--- src/rtl/switch_allocator_pkg.sv ---
// Router-wide NoC parameters shared by the switch allocator and its arbiters.
package noc_params;

    localparam int PORT_NUM    = 5;
    localparam int VC_NUM      = 2;
    localparam int BUFFER_SIZE = 8;
    localparam int PORT_SIZE   = $clog2(PORT_NUM);
    localparam int VC_SIZE     = $clog2(VC_NUM);
    localparam int CREDIT_W    = $clog2(BUFFER_SIZE + 1);

    typedef enum logic [PORT_SIZE-1:0] {
        LOCAL = 3'd0,
        NORTH = 3'd1,
        SOUTH = 3'd2,
        WEST  = 3'd3,
        EAST  = 3'd4
    } port_t;

endpackage

--- src/rtl/round_robin_arbiter.sv ---
// Round-robin arbiter: grants the first requester at or after the pointer.
// The pointer moves past the winner only when update_i confirms the grant was used.
module round_robin_arbiter #(
    parameter int AGENTS_NUM = 4
) (
    input  logic                  clk,
    input  logic                  rst,
    input  logic [AGENTS_NUM-1:0] requests_i,
    input  logic                  update_i,
    output logic [AGENTS_NUM-1:0] grants_o
);

    localparam int PTR_W = (AGENTS_NUM > 1) ? $clog2(AGENTS_NUM) : 1;

    logic [PTR_W-1:0] ptr_q;
    logic [PTR_W-1:0] ptr_d;
    logic [PTR_W-1:0] win_idx;
    logic             found;

    // First pass searches [ptr, N-1], second pass wraps to [0, ptr-1].
    always_comb begin
        grants_o = '0;
        win_idx  = '0;
        found    = 1'b0;
        for (int i = 0; i < AGENTS_NUM; i++) begin
            if (!found && requests_i[i] && (PTR_W'(i) >= ptr_q)) begin
                grants_o[i] = 1'b1;
                win_idx     = PTR_W'(i);
                found       = 1'b1;
            end
        end
        for (int i = 0; i < AGENTS_NUM; i++) begin
            if (!found && requests_i[i]) begin
                grants_o[i] = 1'b1;
                win_idx     = PTR_W'(i);
                found       = 1'b1;
            end
        end
    end

    // Kept apart from the grant logic: update_i is derived from grants_o.
    always_comb begin
        ptr_d = ptr_q;
        if (update_i && found) begin
            ptr_d = (win_idx == PTR_W'(AGENTS_NUM - 1)) ? '0 : win_idx + 1'b1;
        end
    end

    always_ff @(posedge clk) begin
        if (rst) begin
            ptr_q <= '0;
        end else begin
            ptr_q <= ptr_d;
        end
    end

endmodule

--- src/rtl/switch_allocator.sv ---
// Credit-aware separable input-first switch allocator: per-input VC arbitration,
// then per-output port arbitration, with one credit counter per downstream VC.
module switch_allocator
    import noc_params::*;
(
    input  logic                                        clk,
    input  logic                                        rst,
    input  logic [PORT_NUM-1:0][VC_NUM-1:0]             sa_request_i,
    input  logic [PORT_NUM-1:0][VC_NUM-1:0][PORT_SIZE-1:0] out_port_i,
    input  logic [PORT_NUM-1:0][VC_NUM-1:0][VC_SIZE-1:0]   down_vc_i,
    input  logic [PORT_NUM-1:0][VC_NUM-1:0]             credit_i,
    output logic [PORT_NUM-1:0][VC_NUM-1:0]             grant_o,
    output logic [PORT_NUM-1:0][PORT_SIZE-1:0]          xb_sel_o,
    output logic [PORT_NUM-1:0]                         valid_o,
    output logic [PORT_NUM-1:0][VC_SIZE-1:0]            out_vc_o
);

    logic [PORT_NUM-1:0][VC_NUM-1:0][CREDIT_W-1:0] credit_q;
    logic [PORT_NUM-1:0][VC_NUM-1:0][CREDIT_W-1:0] credit_d;

    logic [PORT_NUM-1:0][VC_NUM-1:0]    eligible;
    logic [PORT_NUM-1:0][VC_NUM-1:0]    s1_gnt;
    logic [PORT_NUM-1:0][PORT_SIZE-1:0] s1_port;
    logic [PORT_NUM-1:0]                s1_valid;
    logic [PORT_NUM-1:0]                s1_update;
    logic [PORT_NUM-1:0][PORT_NUM-1:0]  s2_req;   // [output][input]
    logic [PORT_NUM-1:0][PORT_NUM-1:0]  s2_gnt;   // [output][input]
    logic [PORT_NUM-1:0]                s2_update;

    // Out-of-range port/VC codes match no counter and are never eligible.
    always_comb begin
        eligible = '0;
        for (int p = 0; p < PORT_NUM; p++) begin
            for (int v = 0; v < VC_NUM; v++) begin
                for (int o = 0; o < PORT_NUM; o++) begin
                    for (int d = 0; d < VC_NUM; d++) begin
                        if (sa_request_i[p][v] &&
                            out_port_i[p][v] == PORT_SIZE'(o) &&
                            down_vc_i[p][v] == VC_SIZE'(d) &&
                            credit_q[o][d] != '0) begin
                            eligible[p][v] = 1'b1;
                        end
                    end
                end
            end
        end
    end

    for (genvar p = 0; p < PORT_NUM; p++) begin : g_in_arb
        round_robin_arbiter #(.AGENTS_NUM(VC_NUM)) u_in_arb (
            .clk        (clk),
            .rst        (rst),
            .requests_i (eligible[p]),
            .update_i   (s1_update[p]),
            .grants_o   (s1_gnt[p])
        );
    end

    always_comb begin
        s1_port  = '0;
        s1_valid = '0;
        for (int p = 0; p < PORT_NUM; p++) begin
            s1_valid[p] = |s1_gnt[p];
            for (int v = 0; v < VC_NUM; v++) begin
                if (s1_gnt[p][v]) begin
                    s1_port[p] = out_port_i[p][v];
                end
            end
        end
    end

    always_comb begin
        s2_req = '0;
        for (int o = 0; o < PORT_NUM; o++) begin
            for (int p = 0; p < PORT_NUM; p++) begin
                s2_req[o][p] = s1_valid[p] && (s1_port[p] == PORT_SIZE'(o));
            end
        end
    end

    for (genvar o = 0; o < PORT_NUM; o++) begin : g_out_arb
        round_robin_arbiter #(.AGENTS_NUM(PORT_NUM)) u_out_arb (
            .clk        (clk),
            .rst        (rst),
            .requests_i (s2_req[o]),
            .update_i   (s2_update[o]),
            .grants_o   (s2_gnt[o])
        );
    end

    // Everything is held at zero while rst is high, so no grant and no pointer move.
    always_comb begin
        grant_o  = '0;
        xb_sel_o = '0;
        valid_o  = '0;
        out_vc_o = '0;
        if (!rst) begin
            for (int o = 0; o < PORT_NUM; o++) begin
                for (int p = 0; p < PORT_NUM; p++) begin
                    if (s2_gnt[o][p]) begin
                        valid_o[o]  = 1'b1;
                        xb_sel_o[o] = PORT_SIZE'(p);
                        for (int v = 0; v < VC_NUM; v++) begin
                            if (s1_gnt[p][v]) begin
                                out_vc_o[o]   = down_vc_i[p][v];
                                grant_o[p][v] = 1'b1;
                            end
                        end
                    end
                end
            end
        end
    end

    always_comb begin
        s1_update = '0;
        s2_update = '0;
        for (int p = 0; p < PORT_NUM; p++) begin
            s1_update[p] = |grant_o[p];
        end
        for (int o = 0; o < PORT_NUM; o++) begin
            s2_update[o] = valid_o[o];
        end
    end

    // A grant and a returned credit on the same downstream VC cancel out.
    always_comb begin
        credit_d = credit_q;
        for (int o = 0; o < PORT_NUM; o++) begin
            for (int d = 0; d < VC_NUM; d++) begin
                if (rst) begin
                    credit_d[o][d] = CREDIT_W'(BUFFER_SIZE);
                end else if (credit_i[o][d] &&
                             !(valid_o[o] && out_vc_o[o] == VC_SIZE'(d))) begin
                    if (credit_q[o][d] != CREDIT_W'(BUFFER_SIZE)) begin
                        credit_d[o][d] = credit_q[o][d] + 1'b1;
                    end
                end else if (!credit_i[o][d] &&
                             valid_o[o] && out_vc_o[o] == VC_SIZE'(d)) begin
                    credit_d[o][d] = credit_q[o][d] - 1'b1;
                end
            end
        end
    end

    always_ff @(posedge clk) begin
        credit_q <= credit_d;
    end

endmodule

--- config.mk ---
export PLATFORM = ihp-sg13g2
export DESIGN_NAME = switch_allocator
export DESIGN_NICKNAME = d
export VERILOG_FILES = /design/src/rtl/switch_allocator_pkg.sv /design/src/rtl/round_robin_arbiter.sv /design/src/rtl/switch_allocator.sv
export SDC_FILE = /design/constraint.sdc
export NUM_CORES = 1
export LEC_CHECK = 0
export ABC_AREA = 1
export CAP_MARGIN = 20
export CELL_PAD_IN_SITES_DETAIL_PLACEMENT = 0
export CELL_PAD_IN_SITES_GLOBAL_PLACEMENT = 2
export CORE_UTILIZATION = 41
export CTS_CLUSTER_DIAMETER = 30
export DETAILED_ROUTE_END_ITERATION = 16
export DONT_BUFFER_PORTS = 1
export GPL_ROUTABILITY_DRIVEN = 0
export HOLD_SLACK_MARGIN = 0.05
export PLACE_DENSITY_LB_ADDON = 0.1
export SLEW_MARGIN = 20
export SYNTH_ARGS = -nofsm -noshare
export SYNTH_HDL_FRONTEND = slang
export SYNTH_SLANG_ARGS = --single-unit
export TNS_END_PERCENT = 5
--- constraint.sdc ---
create_clock -name clk -period 4.2 [get_ports clk]
set_clock_uncertainty 0.15 [all_clocks]
set_input_delay 0.63 -clock clk [delete_from_list [all_inputs] [get_ports clk]]
set_output_delay 0.63 -clock clk [all_outputs]
set_load 0.02 [all_outputs]
==> results.yml, run 1 <==
clock_network:
  root_buffer: "buf_8"
  cts_buffers: 17
  clk_latency_ns: 0.30
  cts.sinks: 60
  clkTransAtPathRegs_ns: 0.03
  clockBufferDepth: 2
  cts_tree: "done"
  h-tree-depth: 4
floorplan:
  die_area_um2: 44600
  die_y_um: 211
  ios: 97
  fp.dieW_um: 211
  initial_core_util_pct: 41.6
  core.rowCount: 46
  taps: 0
  coreArea_um2: 30500
global_route:
  track_usage_pct: 9.26
  grt_pass1_wl_mm: 46.7
  antenna_found_initial: 0
  grt_overflow: 0
  grt_max_degree: 37
  grt_pass1_vias: 7041
run_status:
  status: "finished, violations left"
  violations: "fanout limit"
timing:
  post-route-min-period_ns: 3.79
  relSlewSlack_pct: 79.2
  drv_fanout: 1
  tightestPinTransition_ns: 0.521
  finalHoldViolCount: 0
  finalSetupTns_ns: 0
  rsz0062_at_grt: "no"
  fin_crit_sh_pct: 90.3
  setup_viol: 0
  slew_viol_final: 0
  max_freq_mhz: 264
setup_path:
  reg2reg_slack_ns: 0.73
  cp-end-kind: "output pin"
  worstSetupStartpointType: "flop"
  crit_required_ns: 3.42
  crit_path_max_fanout: 6
  cp.arrival_ns: 3.01
  cp_num_buf_inv: 4
  path_class: "reg2out"
  critPathLaunch: "credit_q[4]$_SDFFE_PP0P_"
  path_delay_family: "simple AND/OR/NAND/NOR gates"
  crit_slowest_cell: "nand3_1"
  r2r-start: "credit_q[4]$_SDFFE_PP0P_"
  cpPeakStageDelay_ns: 0.25
detailed_routing:
  metal4_length_mm: 1.07
  postRouteAntennaNets: 0
  dr_total_vias: 7363
  vias_per_cell: 5.92
  drt-total-wl_mm: 31.1
  drtIter0Drc: 309
  first_pass_iters: 4
  routedLengthmetal2_mm: 15.8
  wl_per_cell_um: 25.0
  wl_metal3_mm: 14.2
  drcViolationCount: 0
synthesis:
  yosysUniqueCellTypes: 34
  mappedNetlistArea_um2: 12700
  ys_warn_count: 1
  ys_top_cells_by_area: "dfrbpq_1 (23%), nand2_1 (13%), a21oi_1 (8.7%), nand3_1 (8.7%), nor2_1 (7.2%)"
  yosysTopAreaCell: "dfrbpq_1"
  avgSynthCellArea_um2: 10.7
  ys_seq_elements: 60
  synth_top_area_share_pct: 23.1
  synth_seq_area_share_pct: 23.1
  syn_inst: 1186
pwr:
  leakage_nw: 1090
  power_w: 0.00327
  ir_drop_mv: 9.53
  powerDensity_nw_per_um2: 242
final_layout:
  num-fill-cells: 2077
  area_delta_synth_final_pct: 6.38
  instances_no_fill: 1244
  finalNetCount: 1304
  diodes: 0
  drive_gt1_share_pct: 13.3
flow_run:
  maxCapViolCount: 0
worst_hold_path:
  hold_class: "reg2reg"
  worstHoldStart: "credit_q[19]$_SDFFE_PP1P_"
placed_design:
  dp_hpwl_mm: 25.6
  place_inst: 1221
  port_buffers: 0
## kinds of logic (layout without fill, tap and decap cells)
kind of cell / Yosys count / after routing / share of synthesized area (%)
and+or+nand+nor: 686 / 686 / 46.6
AOI/OAI and AO/OA: 207 / 207 / 15.2
xor gates and xnor gates: 30 / 30 / 3.42
DFF: 60 / 60 / 23.1
other: 1 / 60 / 0.0571
buffers and inverters: 202 / 201 / 11.7
## worst min-delay path, stage by stage, from the launching register on
cell	delay [ns]
dfrbpq_1	0.17
nand2_1	0.04
nand3_1	0.06
## registers in the layout (all words and copies together) (netlist names)
signal	count
credit_q	40
g_in_arb.u_in_arb.ptr_q	5
g_out_arb.u_out_arb.ptr_q	15
## cell usage in the layout (no fill, tap or decap), types with 10 or more instances in the layout
master    count
nand2_1     229
inv_1       142
nor2_1      127
nand3_1     122
a21oi_1     122
nand2_2      76
o21ai_1      68
dfrbpq_1     60
tiehi        60
xnor2_1      29
nor2_2       25
nor2b_1      24
nand2b_1     18
buf_1        17
buf_16       16
nor3_1       14
inv_2        14
nand4_1      13
inv_4        11
nand3b_1     10
a22oi_1      10
## final cells by class
class	instances	area (um^2)	area share [%]
Timing Repair Buffer	17	123	0.912
Inverter	163	973	7.19
Clock inverter	4	21.8	0.161
Clock buffer	17	749	5.54
Multi-Input combinational cell	923	8290	61.3
Sequential cell	60	2940	21.7
Tie cell	60	435	3.22
## metal layers
layer / part of all wire (%) / track usage, % / up-vias
Metal5: 0 / 0 / -
Metal3: 46 / 15.3 / 132
Metal1: - / - / 3892
Metal4: 3.5 / 0.219 / 0
Metal2: 51 / 22.3 / 3339
## what timing repair did
item | CTS | global route
setup buffers | 0 | 2
gates resized for setup | 0 | 0
hold buffers | 0 | 0
setup endpoints to repair | 0 | 2
## stage by stage
step	cell area [um^2]	worst slack [ns]	hold WS [ns]	utilization, %
after floorplan	13100	1.07	0.135	-
after global placement	12700	0.543	0.156	41.7
after detailed placement	12700	0.560	0.169	41.7
after CTS	13500	0.256	0.177	44.3
after global routing	13500	0.00169	0.186	44.3
final	13500	0.409	0.165	44.3
## final timing paths
check | end | cells after the start
setup / recovery | grant_o[9] | 26
hold / removal | credit_q[19]$_SDFFE_PP1P_ | 2
setup reg to reg | credit_q[35]$_SDFFE_PP1P_ | 33
hold reg to reg | credit_q[19]$_SDFFE_PP1P_ | 2
## cells in the mapped netlist, drive strengths merged
cell type / instances
nand3: 122
nor2: 152
nand4: 13
or2: 4
nand2b: 23
inv: 163
nor4: 4
a21oi: 128
buf: 39
nand3b: 10
a22oi: 10
dfrbpq: 60
nand2: 305
nor3: 20
xnor2: 29
xor2: 1
tiehi: 1
a21o: 1
nor2b: 29
and3: 1
o21ai: 68
and2: 3
## where the power goes
| group | internal [W] | switching, W |
|---|---|---|
| logic | 0.000455 | 0.000851 |
| registers | 0.00103 | 0.000130 |
| clock network | 0.000572 | 0.000238 |
Power figures use the tool's default switching activity.
==> inputs of run 2 (changes only) <==
--- a/config.mk
+++ b/config.mk
@@ -5,11 +5,10 @@
 export SDC_FILE = /design/constraint.sdc
 export NUM_CORES = 1
 export LEC_CHECK = 0
-export ABC_AREA = 1
 export CAP_MARGIN = 20
 export CELL_PAD_IN_SITES_DETAIL_PLACEMENT = 0
 export CELL_PAD_IN_SITES_GLOBAL_PLACEMENT = 2
-export CORE_UTILIZATION = 41
+export CORE_UTILIZATION = 44
 export CTS_CLUSTER_DIAMETER = 30
 export DETAILED_ROUTE_END_ITERATION = 16
 export DONT_BUFFER_PORTS = 1
==> run 2 against run 1 <==
  * The flow still finishes with violations (fanout limit)
  * Via count grew 12%
  * Die area grew 3.6%
  * Worst hold slack gained 0.016 ns
  * Highest routed layer is now Metal5
  * Routed wire length grew 24%
  * Largest power group unchanged
  * Cell count shrank 6.9%
  * Area after synthesis grew 12%
  * Design area grew 7.7%
  * Clock power grew 1%
  * Count of clock-buffer cells in the layout is the same
  * Flip-flop and latch count is the same
==> results.yml, run 2 <==
synthesis:
  synthSimpleGateAreaFrac_pct: 39.0
  yosysTopAreaCell: "dfrbpq_1"
  synth_seq_area_share_pct: 20.6
  synthXorXnorAreaFrac_pct: 1.22
  synth_compound_area_share_pct: 19.2
  avgSynthCellArea_um2: 12.2
  yosysMostFrequentCell: "nor2_1"
  synthMuxAreaShare_pct: 9.05
  syn_inst: 1165
  yosysUniqueCellTypes: 37
  synth_top_area_share_pct: 20.6
  ys_top_cells_by_area: "dfrbpq_1 (21%), mux2_1 (9.0%), nor2_1 (5.8%), a21oi_1 (5.5%), nand2_1 (4.5%)"
  ys.flop_type: "dfrbpq_1"
  synth_comb_area_leader: "simple AND/OR/NAND/NOR gates"
  ys_seq_elements: 60
  ys_warn_count: 1
  mappedNetlistArea_um2: 14200
  synth_common_cells: "nor2_1 (114), nand2_1 (89), a21oi_1 (86), buf_1 (76), mux2_1 (71)"
final_layout:
  top_register: "credit_q"
  area_delta_synth_final_pct: 2.36
  diodes: 0
  drive_gt1_share_pct: 4.49
  mostFrequentLayoutCell: "nor2_1"
  regArea_um2: 2940
  num-fill-cells: 2050
  reg_top3: "credit_q x40, g_out_arb.u_out_arb.ptr_q x15, g_in_arb.u_in_arb.ptr_q x5"
  largest_reg_flops: 40
  final_cell_mix: "nor2_1 (113), nand2_1 (88), a21oi_1 (84)"
  multiInputGateArea_um2: 9810
  finalNetCount: 1218
  instances_no_fill: 1158
setup_path:
  path_depth: 15
  reg2reg_to: "credit_q[19]$_SDFFE_PP1P_"
  critPathLaunch: "credit_q[12]$_SDFFE_PP0P_"
  path_class: "reg2out"
  cpPeakStageDelay_ns: 0.33
  crit_slowest_cell: "or4_1"
  crit_required_ns: 3.42
  worstSetupStartpointType: "flop"
  cp.arrival_ns: 3.25
  crit_path_cell_trace: "or4_1, buf_1, mux2_1, o21ai_1, nand4_1, a221oi_1, a21o_2, buf_1, nand3b_1, a21oi_1, nor4_1, nor2_1, and2_1, nand4_1, and4_2"
  path_delay_family: "simple AND/OR/NAND/NOR gates"
  cp-end-kind: "output pin"
  cp_num_buf_inv: 2
  r2r-start: "credit_q[12]$_SDFFE_PP0P_"
  r2r_cells: 17
  critPathCapture: "grant_o[4]"
  reg2reg_slack_ns: 0.61
  crit_path_max_fanout: 7
pwr:
  leakage_nw: 1130
  ir_drop_mv: 3.32
  power_w: 0.00294
  powerDensity_nw_per_um2: 202
floorplan:
  coreArea_um2: 31900
  die_y_um: 215
  taps: 0
  fp.dieW_um: 215
  core.rowCount: 47
  ios: 97
  die_area_um2: 46200
  initial_core_util_pct: 44.6
placed_design:
  place_inst: 1133
  port_buffers: 0
  dp_hpwl_mm: 31.0
timing:
  post-route-min-period_ns: 4.03
  holdWs_ns: 0.181
  rsz0062_at_grt: "yes"
  slew_viol_final: 0
  finalHoldViolCount: 0
  relSlewSlack_pct: 81.7
  setup_viol: 0
  tightestPinTransition_ns: 0.459
  fin_crit_sh_pct: 95.9
  max_freq_mhz: 248
  drv_fanout: 1
detailed_routing:
  first_pass_iters: 4
  postRouteAntennaNets: 0
  vias_per_cell: 7.14
  dr_total_vias: 8265
  drtIter0Drc: 534
  drt-total-wl_mm: 38.5
  drcViolationCount: 0
  wl_per_cell_um: 33.3
clock_network:
  root_buffer: "buf_8"
  cts.sinks: 60
  clk_latency_ns: 0.31
  clockBufferDepth: 2
  cts_tree: "done"
  clkTransAtPathRegs_ns: 0.03
  cts_buffers: 17
  h-tree-depth: 4
flow_run:
  maxCapViolCount: 0
global_route:
  grt_pass1_vias: 8009
  grt_overflow: 0
  track_usage_pct: 11.0
  grt_pass1_wl_mm: 57.0
  antenna_found_initial: 0
  grt_max_degree: 96
run_status:
  status: "finished, violations left"
  violations: "fanout limit"
worst_hold_path:
  hold_class: "reg2reg"
[run 2: cell types whose count changed in the layout (fill, tap and decap cells not counted), moves of 41 or more]
cell	before	now
a22oi_1	10	51
inv_1	142	56
mux2_1	0	71
nand2_1	229	88
nand2_2	76	2
nand3_1	122	49
[run 2: power breakdown]
group	switching, W	internal, W	total, W
clock	0.000245	0.000573	0.000819
sequential	0.000105	0.000946	0.00105
combinational	0.000626	0.000441	0.00107
[run 2: logic make-up (layout without fill, tap and decap cells)]
kind of cell           after synthesis  after routing
AND/OR/NAND/NOR                    586            586
AO/OA/AOI/OAI                      253            253
buffers and inverters              182            116
multiplexers                        71             71
flip-flops                          60             60
XOR/XNOR                            12             12
other                                1             60
[run 2: worst min path at each step]
stage	start	endpoint	slack, ns	cells past startpoint
final	g_out_arb[4].u_out_arb.ptr_q[0]$_SDFFE_PP0P_	g_out_arb[4].u_out_arb.ptr_q[0]$_SDFFE_PP0P_	0.18	2
after global routing	g_out_arb[3].u_out_arb.ptr_q[2]$_SDFFE_PP0P_	g_out_arb[3].u_out_arb.ptr_q[2]$_SDFFE_PP0P_	0.19	2
after CTS	g_out_arb[3].u_out_arb.ptr_q[2]$_SDFFE_PP0P_	g_out_arb[3].u_out_arb.ptr_q[2]$_SDFFE_PP0P_	0.18	2
after detailed placement	g_out_arb[3].u_out_arb.ptr_q[2]$_SDFFE_PP0P_	g_out_arb[3].u_out_arb.ptr_q[2]$_SDFFE_PP0P_	0.17	2
after global placement	g_out_arb[3].u_out_arb.ptr_q[2]$_SDFFE_PP0P_	g_out_arb[3].u_out_arb.ptr_q[2]$_SDFFE_PP0P_	0.17	2
after floorplan	g_out_arb[4].u_out_arb.ptr_q[0]$_SDFFE_PP0P_	g_out_arb[4].u_out_arb.ptr_q[0]$_SDFFE_PP0P_	0.14	2
[run 2: worst reg2reg max path, delay by kind of cell (launching register included)]
kind | cells | stage delay, ns
AND/OR/NAND/NOR | 5 | 1.14
AO/OA/AOI/OAI | 6 | 0.82
multiplexers | 3 | 0.59
buffers and inverters | 3 | 0.53
flip-flops | 1 | 0.23
[run 2: through the flow]
step / TNS (ns) / worst slack [ns] / cell area, um^2 / utilization [%]
2_1_floorplan: 0 / 0.738 / 14700 / -
3_3_place_gp: 0 / 0.356 / 13700 / 42.9
3_5_place_dp: 0 / 0.386 / 13700 / 42.9
4_1_cts: 0 / 0.0679 / 14500 / 45.4
5_1_grt: -0.308 / -0.0668 / 14600 / 45.7
6_report: 0 / 0.174 / 14600 / 45.7
[run 2: what timing repair did]
action | 4_1_cts | 5_1_grt
hold buffers | 0 | 0
setup endpoints to repair | 0 | 19
setup buffers | 0 | 4
resized for setup | 0 | 15
[run 2: cell type report]
type | count | area share (%)
multi-input combinational | 922 | 67.3
sequential | 60 | 20.2
tie | 60 | 2.99
clock inverter | 4 | 0.149
inverter | 52 | 1.94
timing repair buffer | 43 | 2.28
clock buffer | 17 | 5.14
[run 2: layer usage]
layer | wire length, um | GRT usage [%] | share of wire, %
Metal5 | 48 | 0 | 0.12
Metal4 | 2030 | 0.907 | 5.3
Metal3 | 18200 | 18.6 | 47
Metal2 | 18300 | 25.4 | 47
==> inputs of run 3 (changes only) <==
--- a/config.mk
+++ b/config.mk
@@ -15,6 +15,7 @@
 export GPL_ROUTABILITY_DRIVEN = 0
 export HOLD_SLACK_MARGIN = 0.05
 export PLACE_DENSITY_LB_ADDON = 0.1
+export RECOVER_POWER = 100
 export SLEW_MARGIN = 20
 export SYNTH_ARGS = -nofsm -noshare
 export SYNTH_HDL_FRONTEND = slang
==> run 3 against run 2 <==
  * The run still ends with fanout limit unresolved
  * Design area is 0.25% lower
  * Largest cell class unchanged
  * Sequential share of layout area up 0.050 points
  * Critical endpoint unchanged
  * Clock power barely moved
  * Die area did not move
  * Combinational power about the same
  * Largest power group unchanged
  * Maximum frequency decreased by 1.2%
  * Via count up 0.50%
==> results.yml, run 3 (same netlist as run 2, synthesis figures left out) <==
setup_path:
  reg2reg_slack_ns: 0.45
  crit_path_cell_trace: "or4_1, buf_1, mux2_1, o21ai_1, nand4_1, a221oi_1, a21o_2, buf_1, nand3b_1, a21oi_1, nor4_1, nor2_1, and2_1, nand4_1, and4_2"
  r2r-start: "credit_q[12]$_SDFFE_PP0P_"
  crit_slowest_cell: "or4_1"
  critPathLaunch: "credit_q[12]$_SDFFE_PP0P_"
  path_depth: 15
  worstSetupStartpointType: "flop"
  cp.arrival_ns: 3.29
  r2r_cells: 17
  critPathCapture: "grant_o[4]"
  cpPeakStageDelay_ns: 0.33
  crit_required_ns: 3.42
  path_class: "reg2out"
  path_delay_family: "simple AND/OR/NAND/NOR gates"
  cp-end-kind: "output pin"
  reg2reg_to: "credit_q[19]$_SDFFE_PP1P_"
  crit_path_max_fanout: 7
  cp_num_buf_inv: 2
placed_design:
  place_area_um2: 13700
  dp_hpwl_mm: 31.0
  port_buffers: 0
  place_inst: 1133
clock_network:
  cts_buffers: 17
  cts_tree: "done"
  root_buffer: "buf_8"
  h-tree-depth: 4
  clockBufferDepth: 2
  cts.sinks: 60
  clkTransAtPathRegs_ns: 0.03
  clk_latency_ns: 0.31
final_layout:
  num-fill-cells: 2054
  fin_util_pct: 45.6
  instances_no_fill: 1158
  mostFrequentLayoutCell: "nor2_1"
  final_cell_mix: "nor2_1 (114), nand2_1 (89), a21oi_1 (84)"
  reg_top3: "credit_q x40, g_out_arb.u_out_arb.ptr_q x15, g_in_arb.u_in_arb.ptr_q x5"
  top_register: "credit_q"
  fin_area_um2: 14500
  area_delta_synth_final_pct: 2.10
  finalNetCount: 1218
  largest_reg_flops: 40
  diodes: 0
  drive_gt1_share_pct: 3.89
worst_hold_path:
  hold_class: "reg2reg"
detailed_routing:
  dr_total_vias: 8306
  postRouteAntennaNets: 0
  wl_per_cell_um: 33.3
  first_pass_iters: 4
  drt-total-wl_mm: 38.5
  vias_per_cell: 7.17
  drcViolationCount: 0
  drtIter0Drc: 567
global_route:
  grt_max_degree: 96
  grt_pass1_vias: 8009
  grt_pass1_wl_mm: 57.0
  antenna_found_initial: 0
  grt_overflow: 0
  track_usage_pct: 11.0
run_status:
  violations: "fanout limit"
  status: "finished, violations left"
floorplan:
  die_y_um: 215
  die_area_um2: 46200
  core.rowCount: 47
  ios: 97
  initial_core_util_pct: 44.6
  taps: 0
  coreArea_um2: 31900
  fp.dieW_um: 215
timing:
  setup_viol: 0
  finalHoldViolCount: 0
  slew_viol_final: 0
  fin_crit_sh_pct: 97.0
  drv_fanout: 1
  rsz0062_at_grt: "yes"
  relSlewSlack_pct: 82.3
  max_freq_mhz: 245
  post-route-min-period_ns: 4.07
  tightestPinTransition_ns: 0.445
pwr:
  powerDensity_nw_per_um2: 202
  power_w: 0.00293
  leakage_nw: 1130
  ir_drop_mv: 3.33
flow_run:
  maxCapViolCount: 0
## run 3: changes by cell type in the layout (fill, tap and decap cells not counted)
cell     change
and4_2       -1
nor3_1       +2
nand2_2      -1
buf_2        -1
nor2_2       -1
nor4_2       -1
nor2_1       +1
buf_1        +1
nor3_2       -2
nand2_1      +1
nor4_1       +1
and4_1       +1
## run 3: stage by stage
step / setup TNS, ns / hold WS [ns] / setup WS, ns
floorplan: 0 / 0.145 / 0.738
global placement: 0 / 0.170 / 0.356
detailed placement: 0 / 0.169 / 0.386
CTS: 0 / 0.176 / 0.0679
global route: -0.429 / 0.188 / -0.0668
finish: 0 / 0.181 / 0.125
## run 3: where the power goes
| part | internal (W) | total [W] | switching (W) |
|---|---|---|---|
| Sequential | 0.000946 | 0.00105 | 0.000104 |
| Combinational | 0.000438 | 0.00106 | 0.000624 |
| Clock | 0.000573 | 0.000820 | 0.000246 |
## run 3: per-layer routing
layer | GRT usage, % | wire (um) | vias to the layer above
Metal2 | 25.4 | 18400 | 3951
Metal5 | 0 | 52 | -
Metal1 | - | - | 4097
Metal3 | 18.6 | 18100 | 254
Metal4 | 0.907 | 1970 | 4
## run 3: how the worst min path moves through the flow
stage                     cells past startpoint                                    startpoint  slack, ns                                            to
after floorplan                               2  g_out_arb[4].u_out_arb.ptr_q[0]$_SDFFE_PP0P_       0.14  g_out_arb[4].u_out_arb.ptr_q[0]$_SDFFE_PP0P_
after global placement                        2  g_out_arb[3].u_out_arb.ptr_q[2]$_SDFFE_PP0P_       0.17  g_out_arb[3].u_out_arb.ptr_q[2]$_SDFFE_PP0P_
after detailed placement                      2  g_out_arb[3].u_out_arb.ptr_q[2]$_SDFFE_PP0P_       0.17  g_out_arb[3].u_out_arb.ptr_q[2]$_SDFFE_PP0P_
after CTS                                     2  g_out_arb[3].u_out_arb.ptr_q[2]$_SDFFE_PP0P_       0.18  g_out_arb[3].u_out_arb.ptr_q[2]$_SDFFE_PP0P_
after global routing                          2  g_out_arb[3].u_out_arb.ptr_q[2]$_SDFFE_PP0P_       0.19  g_out_arb[3].u_out_arb.ptr_q[2]$_SDFFE_PP0P_
final                                         2  g_out_arb[3].u_out_arb.ptr_q[2]$_SDFFE_PP0P_       0.18  g_out_arb[3].u_out_arb.ptr_q[2]$_SDFFE_PP0P_
## run 3: worst register-to-register path, stage delays in order, from the launching register on
cell      delay, ns
dfrbpq_1       0.23
or4_1          0.33
buf_1          0.21
a22oi_1        0.15
a21oi_1        0.09
nor2_1         0.15
a22oi_1        0.16
buf_1          0.15
a21o_1         0.20
nor2_1         0.25
mux2_1         0.23
a21o_1         0.13
o21ai_1        0.09
nand3_1        0.17
buf_1          0.18
nor3_1         0.37
mux2_1         0.26
mux2_1         0.13
## run 3: timing repair
| action | CTS | global route |
|---|---|---|
| hold buffers | 0 | 0 |
| setup buffers | 0 | 4 |
| endpoints found under the setup margin | 0 | 19 |
| gates resized for setup | 0 | 15 |
## run 3: area by class of cell
cell class	count	area (um^2)	share of cell area, %
clock buffers	17	749	5.15
clock inverters	4	21.8	0.150
inverters	52	283	1.95
multi-input cells	922	9780	67.3
flip-flops and latches	60	2940	20.2
tie cells	60	435	3.00
repair buffers	43	330	2.27
